File: config.mk
export PLATFORM = ihp-sg13g2
export DESIGN_NAME = fifo_rr_drain
export DESIGN_NICKNAME = d
export VERILOG_FILES = /design/src/rtl/arb_pkg.sv /design/src/rtl/rr_pick.sv /design/src/rtl/fifo_rr_drain.sv
export SDC_FILE = /design/constraint.sdc
export NUM_CORES = 1
export LEC_CHECK = 0
export ABC_CLOCK_PERIOD_IN_PS = 1250
export BUFFER_PORTS_ARGS = -buffer_cell sg13g2_buf_2
export CAP_MARGIN = 20
export CORE_AREA = 22 22 85 88
export CTS_CLUSTER_DIAMETER = 200
export DETAILED_ROUTE_END_ITERATION = 12
export DIE_AREA = 0 0 107 110
export PLACE_DENSITY = 0.73
export SETUP_SLACK_MARGIN = 0.5
export SYNTH_ARGS = -nofsm -noshare
export SYNTH_HDL_FRONTEND = slang
export SYNTH_SLANG_ARGS = --single-unit
File: constraint.sdc
create_clock -name clk -period 1.25 [get_ports clk]
set_input_delay 0.0625 -clock clk [delete_from_list [all_inputs] [get_ports clk]]
set_output_delay 0.0625 -clock clk [all_outputs]
set_load 0.02 [all_outputs]
File: src/rtl/arb_pkg.sv
// Shared defaults and helpers for the arbitrated-FIFO subsystem: the FIFO bank
// wrapper and the round-robin drain stage both size themselves from here.
package arb_pkg;

  localparam int DEF_NUM_FIFOS = 4;
  localparam int DEF_WIDTH     = 8;

  typedef enum logic {
    OUT_EMPTY = 1'b0,
    OUT_FULL  = 1'b1
  } out_state_e;

  // Width of a source index; a single source still needs one bit.
  function automatic int idx_width(input int n);
    return (n > 1) ? $clog2(n) : 1;
  endfunction

endpackage

File: src/rtl/rr_pick.sv
// Combinational round-robin picker: rotate requests so ptr sits at position 0,
// take the lowest set bit, then map that offset back to a FIFO index.
module rr_pick
  import arb_pkg::*;
#(
  parameter int NUM_FIFOS = DEF_NUM_FIFOS,
  parameter int IDW       = idx_width(NUM_FIFOS)
) (
  input  logic [NUM_FIFOS-1:0] req,
  input  logic [IDW-1:0]       ptr,
  output logic [IDW-1:0]       gnt_idx,
  output logic                 gnt_any
);

  logic [NUM_FIFOS-1:0] rot;
  logic [IDW-1:0]       off;

  // Both operands are below NUM_FIFOS, so one conditional subtract gives the
  // modulo-NUM_FIFOS sum even when NUM_FIFOS is not a power of two.
  function automatic logic [IDW-1:0] wrap_add(input logic [IDW-1:0] a,
                                              input logic [IDW-1:0] b);
    logic [IDW:0] sum;
    sum = {1'b0, a} + {1'b0, b};
    if (sum >= (IDW+1)'(NUM_FIFOS)) sum = sum - (IDW+1)'(NUM_FIFOS);
    return sum[IDW-1:0];
  endfunction

  always_comb begin
    // NOTE: every combinational output gets a default before any conditional
    // assignment, so no path leaves a value held and no latch is inferred.
    rot = '0;
    for (int k = 0; k < NUM_FIFOS; k++) rot[k] = req[wrap_add(ptr, IDW'(k))];
  end

  always_comb begin
    gnt_any = |rot;
    off     = '0;
    for (int k = NUM_FIFOS - 1; k >= 0; k--) begin
      if (rot[k]) off = IDW'(k);
    end
  end

  assign gnt_idx = wrap_add(ptr, off);

endmodule

File: src/rtl/fifo_rr_drain.sv
// Round-robin drain stage: pops at most one non-empty upstream FIFO per cycle
// into a single valid/ready output register tagged with its source index.
module fifo_rr_drain
  import arb_pkg::*;
#(
  parameter int NUM_FIFOS = DEF_NUM_FIFOS,
  parameter int WIDTH     = DEF_WIDTH,
  parameter int IDW       = idx_width(NUM_FIFOS)
) (
  input  logic                       clk,
  input  logic                       rst,
  input  logic [NUM_FIFOS-1:0]       empty,
  input  logic [NUM_FIFOS*WIDTH-1:0] fifo_data,
  output logic [NUM_FIFOS-1:0]       pop,
  output logic                       out_valid,
  input  logic                       out_ready,
  output logic [WIDTH-1:0]           out_data,
  output logic [IDW-1:0]             out_id
);

  logic [NUM_FIFOS-1:0] req;
  logic [IDW-1:0]       ptr;
  logic [IDW-1:0]       gnt_idx;
  logic                 gnt_any;
  logic                 load;
  logic [WIDTH-1:0]     fifo_word [NUM_FIFOS];
  out_state_e           state;

  assign req = ~empty;

  for (genvar i = 0; i < NUM_FIFOS; i++) begin : g_unpack
    assign fifo_word[i] = fifo_data[i*WIDTH +: WIDTH];
  end

  rr_pick #(
    .NUM_FIFOS (NUM_FIFOS),
    .IDW       (IDW)
  ) u_pick (
    .req     (req),
    .ptr     (ptr),
    .gnt_idx (gnt_idx),
    .gnt_any (gnt_any)
  );

  // rst gates load so no FIFO is popped while the register is held in reset.
  assign load      = gnt_any & (~out_valid | out_ready) & rst;
  assign out_valid = (state == OUT_FULL);

  always_comb begin
    pop = '0;
    if (load) pop[gnt_idx] = 1'b1;
  end

  // FIFO data_out is combinational from its read pointer, so the word is
  // captured on the same edge that retires it upstream.
  always_ff @(posedge clk or negedge rst) begin
    if (!rst) begin
      // NOTE: out_data is reset too; consumers may look at it before the first
      // load, and a known zero keeps the bus quiet after a mid-stream reset.
      // NOTE: non-blocking assignments keep every flop sampling pre-edge values.
      state    <= OUT_EMPTY;
      out_data <= '0;
      out_id   <= '0;
      ptr      <= '0;
    end else if (load) begin
      state    <= OUT_FULL;
      out_data <= fifo_word[gnt_idx];
      out_id   <= gnt_idx;
      ptr      <= (gnt_idx == IDW'(NUM_FIFOS - 1)) ? '0 : gnt_idx + 1'b1;
    end else if (out_ready) begin
      state <= OUT_EMPTY;
    end
  end

`ifdef FORMAL
  a_pop_onehot0 : assert property (@(posedge clk) disable iff (!rst)
    $onehot0(pop));
  a_pop_nonempty : assert property (@(posedge clk) disable iff (!rst)
    (pop & empty) == '0);
  a_hold_stable : assert property (@(posedge clk) disable iff (!rst)
    (out_valid && !out_ready) |=> ($stable(out_data) && $stable(out_id)));
`endif

endmodule

==> results.py, run 1 <==
metrics = {
    "outcome": {
        "status": "complete, no violations",
    },
    "timing": {
        "rsz0062_at_grt": "yes",
        "worst_pin_slew_ns": 0.220,
        "tns_ns": 0,
        "slew_viol_final": 0,
        "fin_crit_ns": 1.09,
        "hold_violations": 0,
        "fanout_violations": 0,
        "fmax_mhz": 915,
        "fin_hold_ws_ns": 0.0869,
        "fin_skew_ns": 0.00256,
        "slew_headroom_pct": 91.2,
        "finalCritPeriodShare_pct": 87.5,
        "setup_viol_count_final": 0,
    },
    "setup_path": {
        "cp.arrival_ns": 1.03,
        "start_kind": "flop",
        "worstSetupPathType": "reg2out",
        "crit_buf_inv": 2,
        "cpMostUsedCell": "buf_8",
        "cp_slowest_cell": "dfrbpq_2",
        "r2r_slack_ns": 0.19,
        "critical_path.cell_chain": "buf_8 > nor2_2 > nor3_2 > o21ai_1 > and3_2 > buf_8",
        "cp_slowest_stage_delay_ns": 0.24,
        "cp_top_family": "simple AND/OR/NAND/NOR gates",
        "crit_fanout": 7,
        "required_ns": 1.19,
        "crit_path_end_kind": "output pin",
    },
    "global_routing": {
        "globalRouteOverflowTotal": 0,
        "grt_usage_pct": 5.95,
        "antenna_found_initial": 0,
        "first_global_vias": 1093,
        "grt_pass1_wl_mm": 7.47,
        "grt_max_degree": 9,
    },
    "drt": {
        "route.vias.total": 1169,
        "avgRoutedWirePerCell_um": 27.7,
        "drc_errors": 0,
        "first_pass_iters": 4,
        "drt_iter0_drc": 112,
        "routed_wirelength_mm": 5.06,
        "ant_nets": 0,
        "via_per_inst": 6.39,
    },
    "synth": {
        "synth_top_area_share_pct": 37.5,
        "yosysSeqAreaShare_pct": 37.5,
        "syn-cell-area_sq_mm": 0.00170,
        "synth_cell_type_count": 22,
        "synth_nets": 155,
        "synth_warnings": 1,
        "synth-seq-cells": 13,
        "synth_area_leaders": "dfrbpq_1 38%, a22oi_1 11%, a221oi_1 8.6%",
        "yosysTopAreaCell": "dfrbpq_1",
        "synth_area_per_cell_sq_um": 14.6,
        "synthCells": 116,
    },
    "cells_and_area": {
        "drive_gt1_share_pct": 42.6,
        "final_common_cell": "buf_2",
        "fin_nets": 223,
        "final_cell_mix": "59 x buf_2, 17 x a22oi_1, 13 x inv_1",
        "syn2layout_area_growth_pct": 36.4,
        "n_antenna_cell": 0,
    },
    "pwr": {
        "cellLeakagePower_nw": 122,
        "power.density_mw_per_mm2": 653,
        "peakVddDrop_v": 0.00856,
    },
    "floorplan": {
        "die-area_sq_mm": 0.0118,
        "start_util_pct": 42.0,
        "row_count": 17,
        "fp.dieW_um": 107,
        "die_h_um": 110,
        "core_area_sq_mm": 0.00404,
        "io_pins": 54,
        "tapCellCount": 0,
    },
    "clocking": {
        "postCtsHoldBufs": 0,
        "cts_tree": "built",
        "worstSkewPairLatency_ns": 0.18,
        "cts.clk_slew.worst_paths_ns": 0.08,
        "cts_inserted_buffers": 3,
        "cts_buffer_depth": 2,
        "htree_levels": 1,
        "clock-sinks": 13,
        "cts-root-buf": "buf_2",
    },
    "place": {
        "hpwl_mm": 3.95,
        "numPortBuffers": 53,
        "gp_congestion": 0.493,
    },
    "job": {
        "max-cap-violations": 0,
    },
    "worst_hold_path": {
        "hold_class": "in2reg",
    },
}
==> stage by stage <==
step / utilization [%] / cell area (sq um) / power [mW] / instances / setup slack [ns]
CTS: 56.8 / 2290 / 1.50 / 182 / 0.167
floorplan: - / 1730 / 1.14 / 116 / 0.316
global route: 57.3 / 2320 / 1.59 / 183 / 0.0590
finish: 57.3 / 2320 / 1.51 / 183 / 0.157
global placement: 52.5 / 2120 / 1.27 / 172 / 0.117
detailed placement: 52.5 / 2120 / 1.28 / 172 / 0.0785
==> sequential cells by signal, indices dropped and copies added, names as in the netlist <==
signal and flops:
ptr 2, out_data 8, out_valid 1, out_id 2
==> repair_timing <==
item	CTS	global route
setup buffers	6	1
pin swaps	20	5
gates resized for setup	18	2
gates cloned	0	0
setup endpoints to repair	16	16
==> Yosys cell counts, drive strengths merged <==
master / instances
dfrbpq: 13
o21ai: 9
a221oi: 10
nand3: 8
and3: 2
nand2: 6
and2: 2
nand4: 3
nor2: 4
nor3: 3
buf: 12
a22oi: 17
or3: 1
a21oi: 4
a21o: 2
nand2b: 2
inv: 13
mux2: 1
or2: 1
nor2b: 3
==> worst min-delay path: stages <==
cell	delay (ns)
buf_2	0.06
a22oi_1	0.06
a22oi_1	0.06
==> power by group <==
group	internal, mW	switching, mW
Clock	0.0508	0.0875
Sequential	0.705	0.0503
Combinational	0.291	0.329
Total	1.05	0.466
==> final timing paths <==
kind / from / end / cells past startpoint
min: fifo_data[0] / out_data[0] / 3
min in group asynchronous: rst / ptr[0] / 2
min reg2reg: out_data[7] / out_data[7] / 2
max reg2reg: ptr[0] / out_data[5] / 7
max: ptr[0] / pop[2] / 6
max in group asynchronous: rst / out_id[1] / 3
==> cell type report <==
class	instances	area (sq um)
clock buffer	3	27.2
clock inverter	1	5.44
fill	238	1720
inverter	13	72.6
multi-input combinational	78	838
sequential	13	640
timing repair buffer	75	733
==> routing by layer <==
metal | GRT usage, % | routed length (um) | vias up
Metal5 | 0 | 0 | -
Metal4 | 0 | 337 | 0
Metal3 | 7.10 | 1720 | 68
Metal2 | 17.9 | 3000 | 529
Metal1 | - | - | 572
==> cell families (layout without fill, tap and decap cells) <==
group / after synthesis / after routing / synth area share (%)
simple gates: 35 / 35 / 18.7
flops: 13 / 13 / 37.5
compound gates: 42 / 42 / 27.9
mux: 1 / 1 / 1.07
buf+inv: 25 / 92 / 14.9
Power figures use the tool's default switching activity.
==> run 2, diff against run 1 <==
- MAX_ROUTING_LAYER: unset -> Metal4
==> results.py, run 2 (same netlist as run 1, synthesis figures left out) <==
metrics = {
    "global_routing": {
        "first_global_vias": 1106,
        "grt_usage_pct": 8.23,
        "grt_pass1_wl_mm": 7.47,
        "antenna_found_initial": 0,
        "globalRouteOverflowTotal": 0,
        "grt_max_degree": 9,
    },
    "timing": {
        "rsz0062_at_grt": "yes",
        "hold_violations": 0,
        "tns_ns": 0,
        "setup_viol_count_final": 0,
        "fmax_mhz": 912,
        "worst_pin_slew_ns": 0.208,
        "finalCritPeriodShare_pct": 87.8,
        "fin_skew_ns": 0.000997,
        "slew_viol_final": 0,
        "fin_crit_ns": 1.10,
        "fanout_violations": 0,
        "slew_headroom_pct": 91.7,
    },
    "outcome": {
        "status": "complete, no violations",
    },
    "pwr": {
        "power.density_mw_per_mm2": 654,
        "cellLeakagePower_nw": 122,
        "peakVddDrop_v": 0.00861,
    },
    "cells_and_area": {
        "final_common_cell": "buf_2",
        "syn2layout_area_growth_pct": 36.4,
        "drive_gt1_share_pct": 42.6,
        "finalInstanceArea_sq_mm": 0.00232,
        "regMostFlops": "out_data",
        "fin_nets": 223,
        "n_antenna_cell": 0,
        "final_cell_mix": "59 x buf_2, 17 x a22oi_1, 13 x inv_1",
        "top_regs": "out_data x8, out_id x2, ptr x2",
        "largest_reg_flops": 8,
    },
    "setup_path": {
        "timing.rr.start": "ptr[0]",
        "cp_slowest_cell": "dfrbpq_2",
        "cpMostUsedCell": "buf_8",
        "critical_path.cell_chain": "buf_8 > nor2_2 > nor3_2 > o21ai_1 > and3_2 > buf_8",
        "required_ns": 1.19,
        "worstSetupStartpoint": "ptr[0]",
        "start_kind": "flop",
        "crit_buf_inv": 2,
        "cp_top_family": "simple AND/OR/NAND/NOR gates",
        "worstSetupPathType": "reg2out",
        "crit_fanout": 7,
        "cp_slowest_stage_delay_ns": 0.24,
        "crit_path_end_kind": "output pin",
        "cp.arrival_ns": 1.03,
    },
    "worst_hold_path": {
        "min-delay-start": "fifo_data[4]",
        "hold_class": "in2reg",
    },
    "floorplan": {
        "die-area_sq_mm": 0.0118,
        "start_util_pct": 42.0,
        "io_pins": 54,
        "die_h_um": 110,
        "fp.dieW_um": 107,
        "tapCellCount": 0,
        "row_count": 17,
        "core_area_sq_mm": 0.00404,
    },
    "place": {
        "hpwl_mm": 3.95,
        "numPortBuffers": 53,
        "placed_area_sq_mm": 0.00212,
        "gp_congestion": 0.608,
    },
    "drt": {
        "drt_iter0_drc": 105,
        "ant_nets": 0,
        "drc_errors": 0,
        "routed_wirelength_mm": 5.05,
        "via_per_inst": 6.46,
        "avgRoutedWirePerCell_um": 27.6,
        "route.vias.total": 1182,
        "first_pass_iters": 4,
    },
    "clocking": {
        "cts_tree": "built",
        "cts_buffer_depth": 2,
        "cts_inserted_buffers": 3,
        "clock-sinks": 13,
        "cts.clk_slew.worst_paths_ns": 0.08,
        "worstSkewPairLatency_ns": 0.17,
        "cts-root-buf": "buf_2",
        "htree_levels": 1,
    },
    "job": {
        "max-cap-violations": 0,
    },
}
[run 2: worst paths after layout]
| check | end | slack, ns | depth (start not counted) |
|---|---|---|---|
| min in group asynchronous | ptr[0] | 0.30 | 2 |
| worst max-delay path | pop[2] | 0.15 | 6 |
| worst min-delay path | out_data[4] | 0.09 | 3 |
| max in group asynchronous | out_id[1] | 0.70 | 3 |
| worst min register to register | out_data[7] | 0.31 | 2 |
| worst max register to register | out_data[5] | 0.18 | 7 |
[run 2: report_power, final]
part / internal, mW / total (mW) / switching [mW]
Clock: 0.0508 / 0.138 / 0.0868
Combinational: 0.291 / 0.622 / 0.331
Sequential: 0.705 / 0.756 / 0.0515
Total: 1.05 / 1.52 / 0.469
[run 2: area by class of cell]
| class | instances | area (sq um) |
|---|---|---|
| clock buffers | 3 | 27.2 |
| clock inverters | 1 | 5.44 |
| fillers | 238 | 1720 |
| inverters | 13 | 72.6 |
| multi-input cells | 78 | 838 |
| flip-flops and latches | 13 | 640 |
| repair buffers | 75 | 733 |
[run 2: timing repair]
item                       4_1_cts  5_1_grt
gates resized for setup         18        2
hold buffers                     0        0
pin swaps                       20        5
hold endpoints to repair         0        0
setup buffers                    6        1
setup endpoints to repair       16       16
[run 2: through the flow]
step	power, mW	cells	hold WS, ns	utilization (%)	worst slack, ns
final	1.52	183	0.0860	57.3	0.153
after global routing	1.59	183	0.0770	57.3	0.0588
after CTS	1.50	182	0.0806	56.8	0.167
after detailed placement	1.28	172	0.270	52.5	0.0785
after global placement	1.27	172	0.265	52.5	0.117
after floorplan	1.14	116	0.160	-	0.316
[run 2: routing by layer]
layer | GRT usage (%) | part of all wire, % | wire length, um | vias up
Metal5 | - | 0 | 0 | -
Metal4 | 0 | 6.2 | 311 | 0
Metal3 | 7.17 | 35 | 1770 | 54
Metal2 | 17.8 | 59 | 2980 | 557
Metal1 | - | - | - | 571
[run 2: worst min-delay path: stages]
cell and delay [ns]:
buf_2 0.06, a22oi_1 0.06, a22oi_1 0.06
==> run 3, diff against run 2 <==
- ABC_CLOCK_PERIOD_IN_PS: 1250 -> 1200
- REMOVE_ABC_BUFFERS: unset -> 1
- clock period: 1.25 -> 1.2 ns (I/O delays scaled with it)
==> results.py, run 3 (same netlist as run 1, synthesis figures left out) <==
metrics = {
    "outcome": {
        "status": "complete, no violations",
    },
    "clocking": {
        "worstSkewPairLatency_ns": 0.18,
        "cts_buffer_depth": 2,
        "cts_inserted_buffers": 3,
        "clock-sinks": 13,
        "cts-root-buf": "buf_2",
        "htree_levels": 1,
        "cts.clk_slew.worst_paths_ns": 0.09,
        "cts_tree": "built",
    },
    "worst_hold_path": {
        "hold_class": "in2reg",
    },
    "drt": {
        "avgRoutedWirePerCell_um": 26.5,
        "via_per_inst": 5.98,
        "ant_nets": 0,
        "route.vias.total": 1143,
        "first_pass_iters": 4,
        "drt_iter0_drc": 104,
        "routed_wirelength_mm": 5.07,
        "drc_errors": 0,
    },
    "cells_and_area": {
        "fin_nets": 231,
        "final_cell_mix": "60 x buf_2, 18 x buf_1, 17 x a22oi_1",
        "finalInstanceArea_sq_mm": 0.00240,
        "final_common_cell": "buf_2",
        "syn2layout_area_growth_pct": 41.3,
        "top_regs": "out_data x8, out_id x2, ptr x2",
        "fin_cells": 191,
        "n_antenna_cell": 0,
        "drive_gt1_share_pct": 41.9,
        "largest_reg_flops": 8,
        "regMostFlops": "out_data",
    },
    "setup_path": {
        "crit_path_end_kind": "output pin",
        "crit_fanout": 6,
        "required_ns": 1.14,
        "worstSetupPathType": "reg2out",
        "start_kind": "flop",
        "cp.arrival_ns": 1.05,
    },
    "floorplan": {
        "row_count": 17,
        "die_h_um": 110,
        "core_area_sq_mm": 0.00404,
        "fp.dieW_um": 107,
        "io_pins": 54,
        "die-area_sq_mm": 0.0118,
        "start_util_pct": 42.0,
        "tapCellCount": 0,
    },
    "timing": {
        "fanout_violations": 0,
        "rsz0062_at_grt": "yes",
        "slew_viol_final": 0,
        "hold_violations": 0,
        "fin_hold_ws_ns": 0.0883,
        "worst_pin_slew_ns": 0.225,
        "slew_headroom_pct": 91.0,
        "fin_crit_ns": 1.11,
        "finalCritPeriodShare_pct": 92.6,
        "fmax_mhz": 900,
        "fin_ws_ns": 0.0888,
        "fin_skew_ns": 0.00950,
        "tns_ns": 0,
        "setup_viol_count_final": 0,
    },
    "place": {
        "numPortBuffers": 53,
        "placed_area_sq_mm": 0.00211,
        "hpwl_mm": 4.03,
        "dp.cells": 172,
        "gp_congestion": 0.675,
        "dp_worst_setup_slack_ns": 0.000548,
    },
    "pwr": {
        "cellLeakagePower_nw": 118,
        "power.density_mw_per_mm2": 684,
        "peakVddDrop_v": 0.00850,
    },
    "global_routing": {
        "use_metal3_pct": 9.04,
        "grtUsagemetal2_pct": 13.6,
        "antenna_found_initial": 0,
        "globalRouteOverflowTotal": 0,
        "top_usage_layer": "Metal2",
        "grt_use_metal4_pct": 0,
        "first_global_vias": 1132,
        "grt_max_degree": 9,
        "grt_usage_pct": 7.69,
        "grt_pass1_wl_mm": 7.23,
    },
    "job": {
        "max-cap-violations": 0,
    },
}
[run 3: worst max-delay path, cell delays in order, from the launching register on]
cell and delay, ns:
dfrbpq_2 0.24, o21ai_1 0.14, nor3_1 0.07, or3_1 0.19, buf_1 0.09, and2_1 0.09
buf_8 0.08
[run 3: report_power, final]
part	internal, mW	switching (mW)	total [mW]
clock network	0.0530	0.0936	0.147
registers	0.734	0.0526	0.786
logic	0.345	0.365	0.710
[run 3: final timing paths]
kind / from / endpoint / slack (ns) / cells after the start
hold reg to reg: out_data[0] / out_data[0] / 0.32 / 2
setup / recovery: ptr[0] / pop[3] / 0.09 / 6
setup reg to reg: ptr[1] / out_id[0] / 0.09 / 9
min in group asynchronous: rst / out_data[3] / 0.12 / 1
hold / removal: out_ready / out_valid / 0.09 / 3
max in group asynchronous: rst / out_id[0] / 0.77 / 2
[run 3: metal layers]
metal,up-vias,routed length (um)
Metal5,-,0
Metal1,586,-
Metal4,0,274
Metal2,505,2380
Metal3,52,2410
[run 3: layout make-up]
class	instances	area, sq um
Fill cell	230	1640
Timing Repair Buffer	83	809
Clock inverter	1	5.44
Inverter	13	74.4
Clock buffer	3	27.2
Multi-Input combinational cell	78	844
Sequential cell	13	640
[run 3: timing repair]
item,4_1_cts,5_1_grt
gates resized for setup,18,12
hold buffers,0,0
endpoints found under the setup margin,16,16
gates cloned,0,0
setup buffers,11,4
pin swaps,11,19
[run 3: stage by stage]
| step | utilization [%] | power [mW] |
|---|---|---|
| after global placement | 52.1 | 1.32 |
| after floorplan | - | 1.08 |
| after CTS | 57.0 | 1.57 |
| after global routing | 59.4 | 1.73 |
| final | 59.4 | 1.64 |
| after detailed placement | 52.1 | 1.34 |
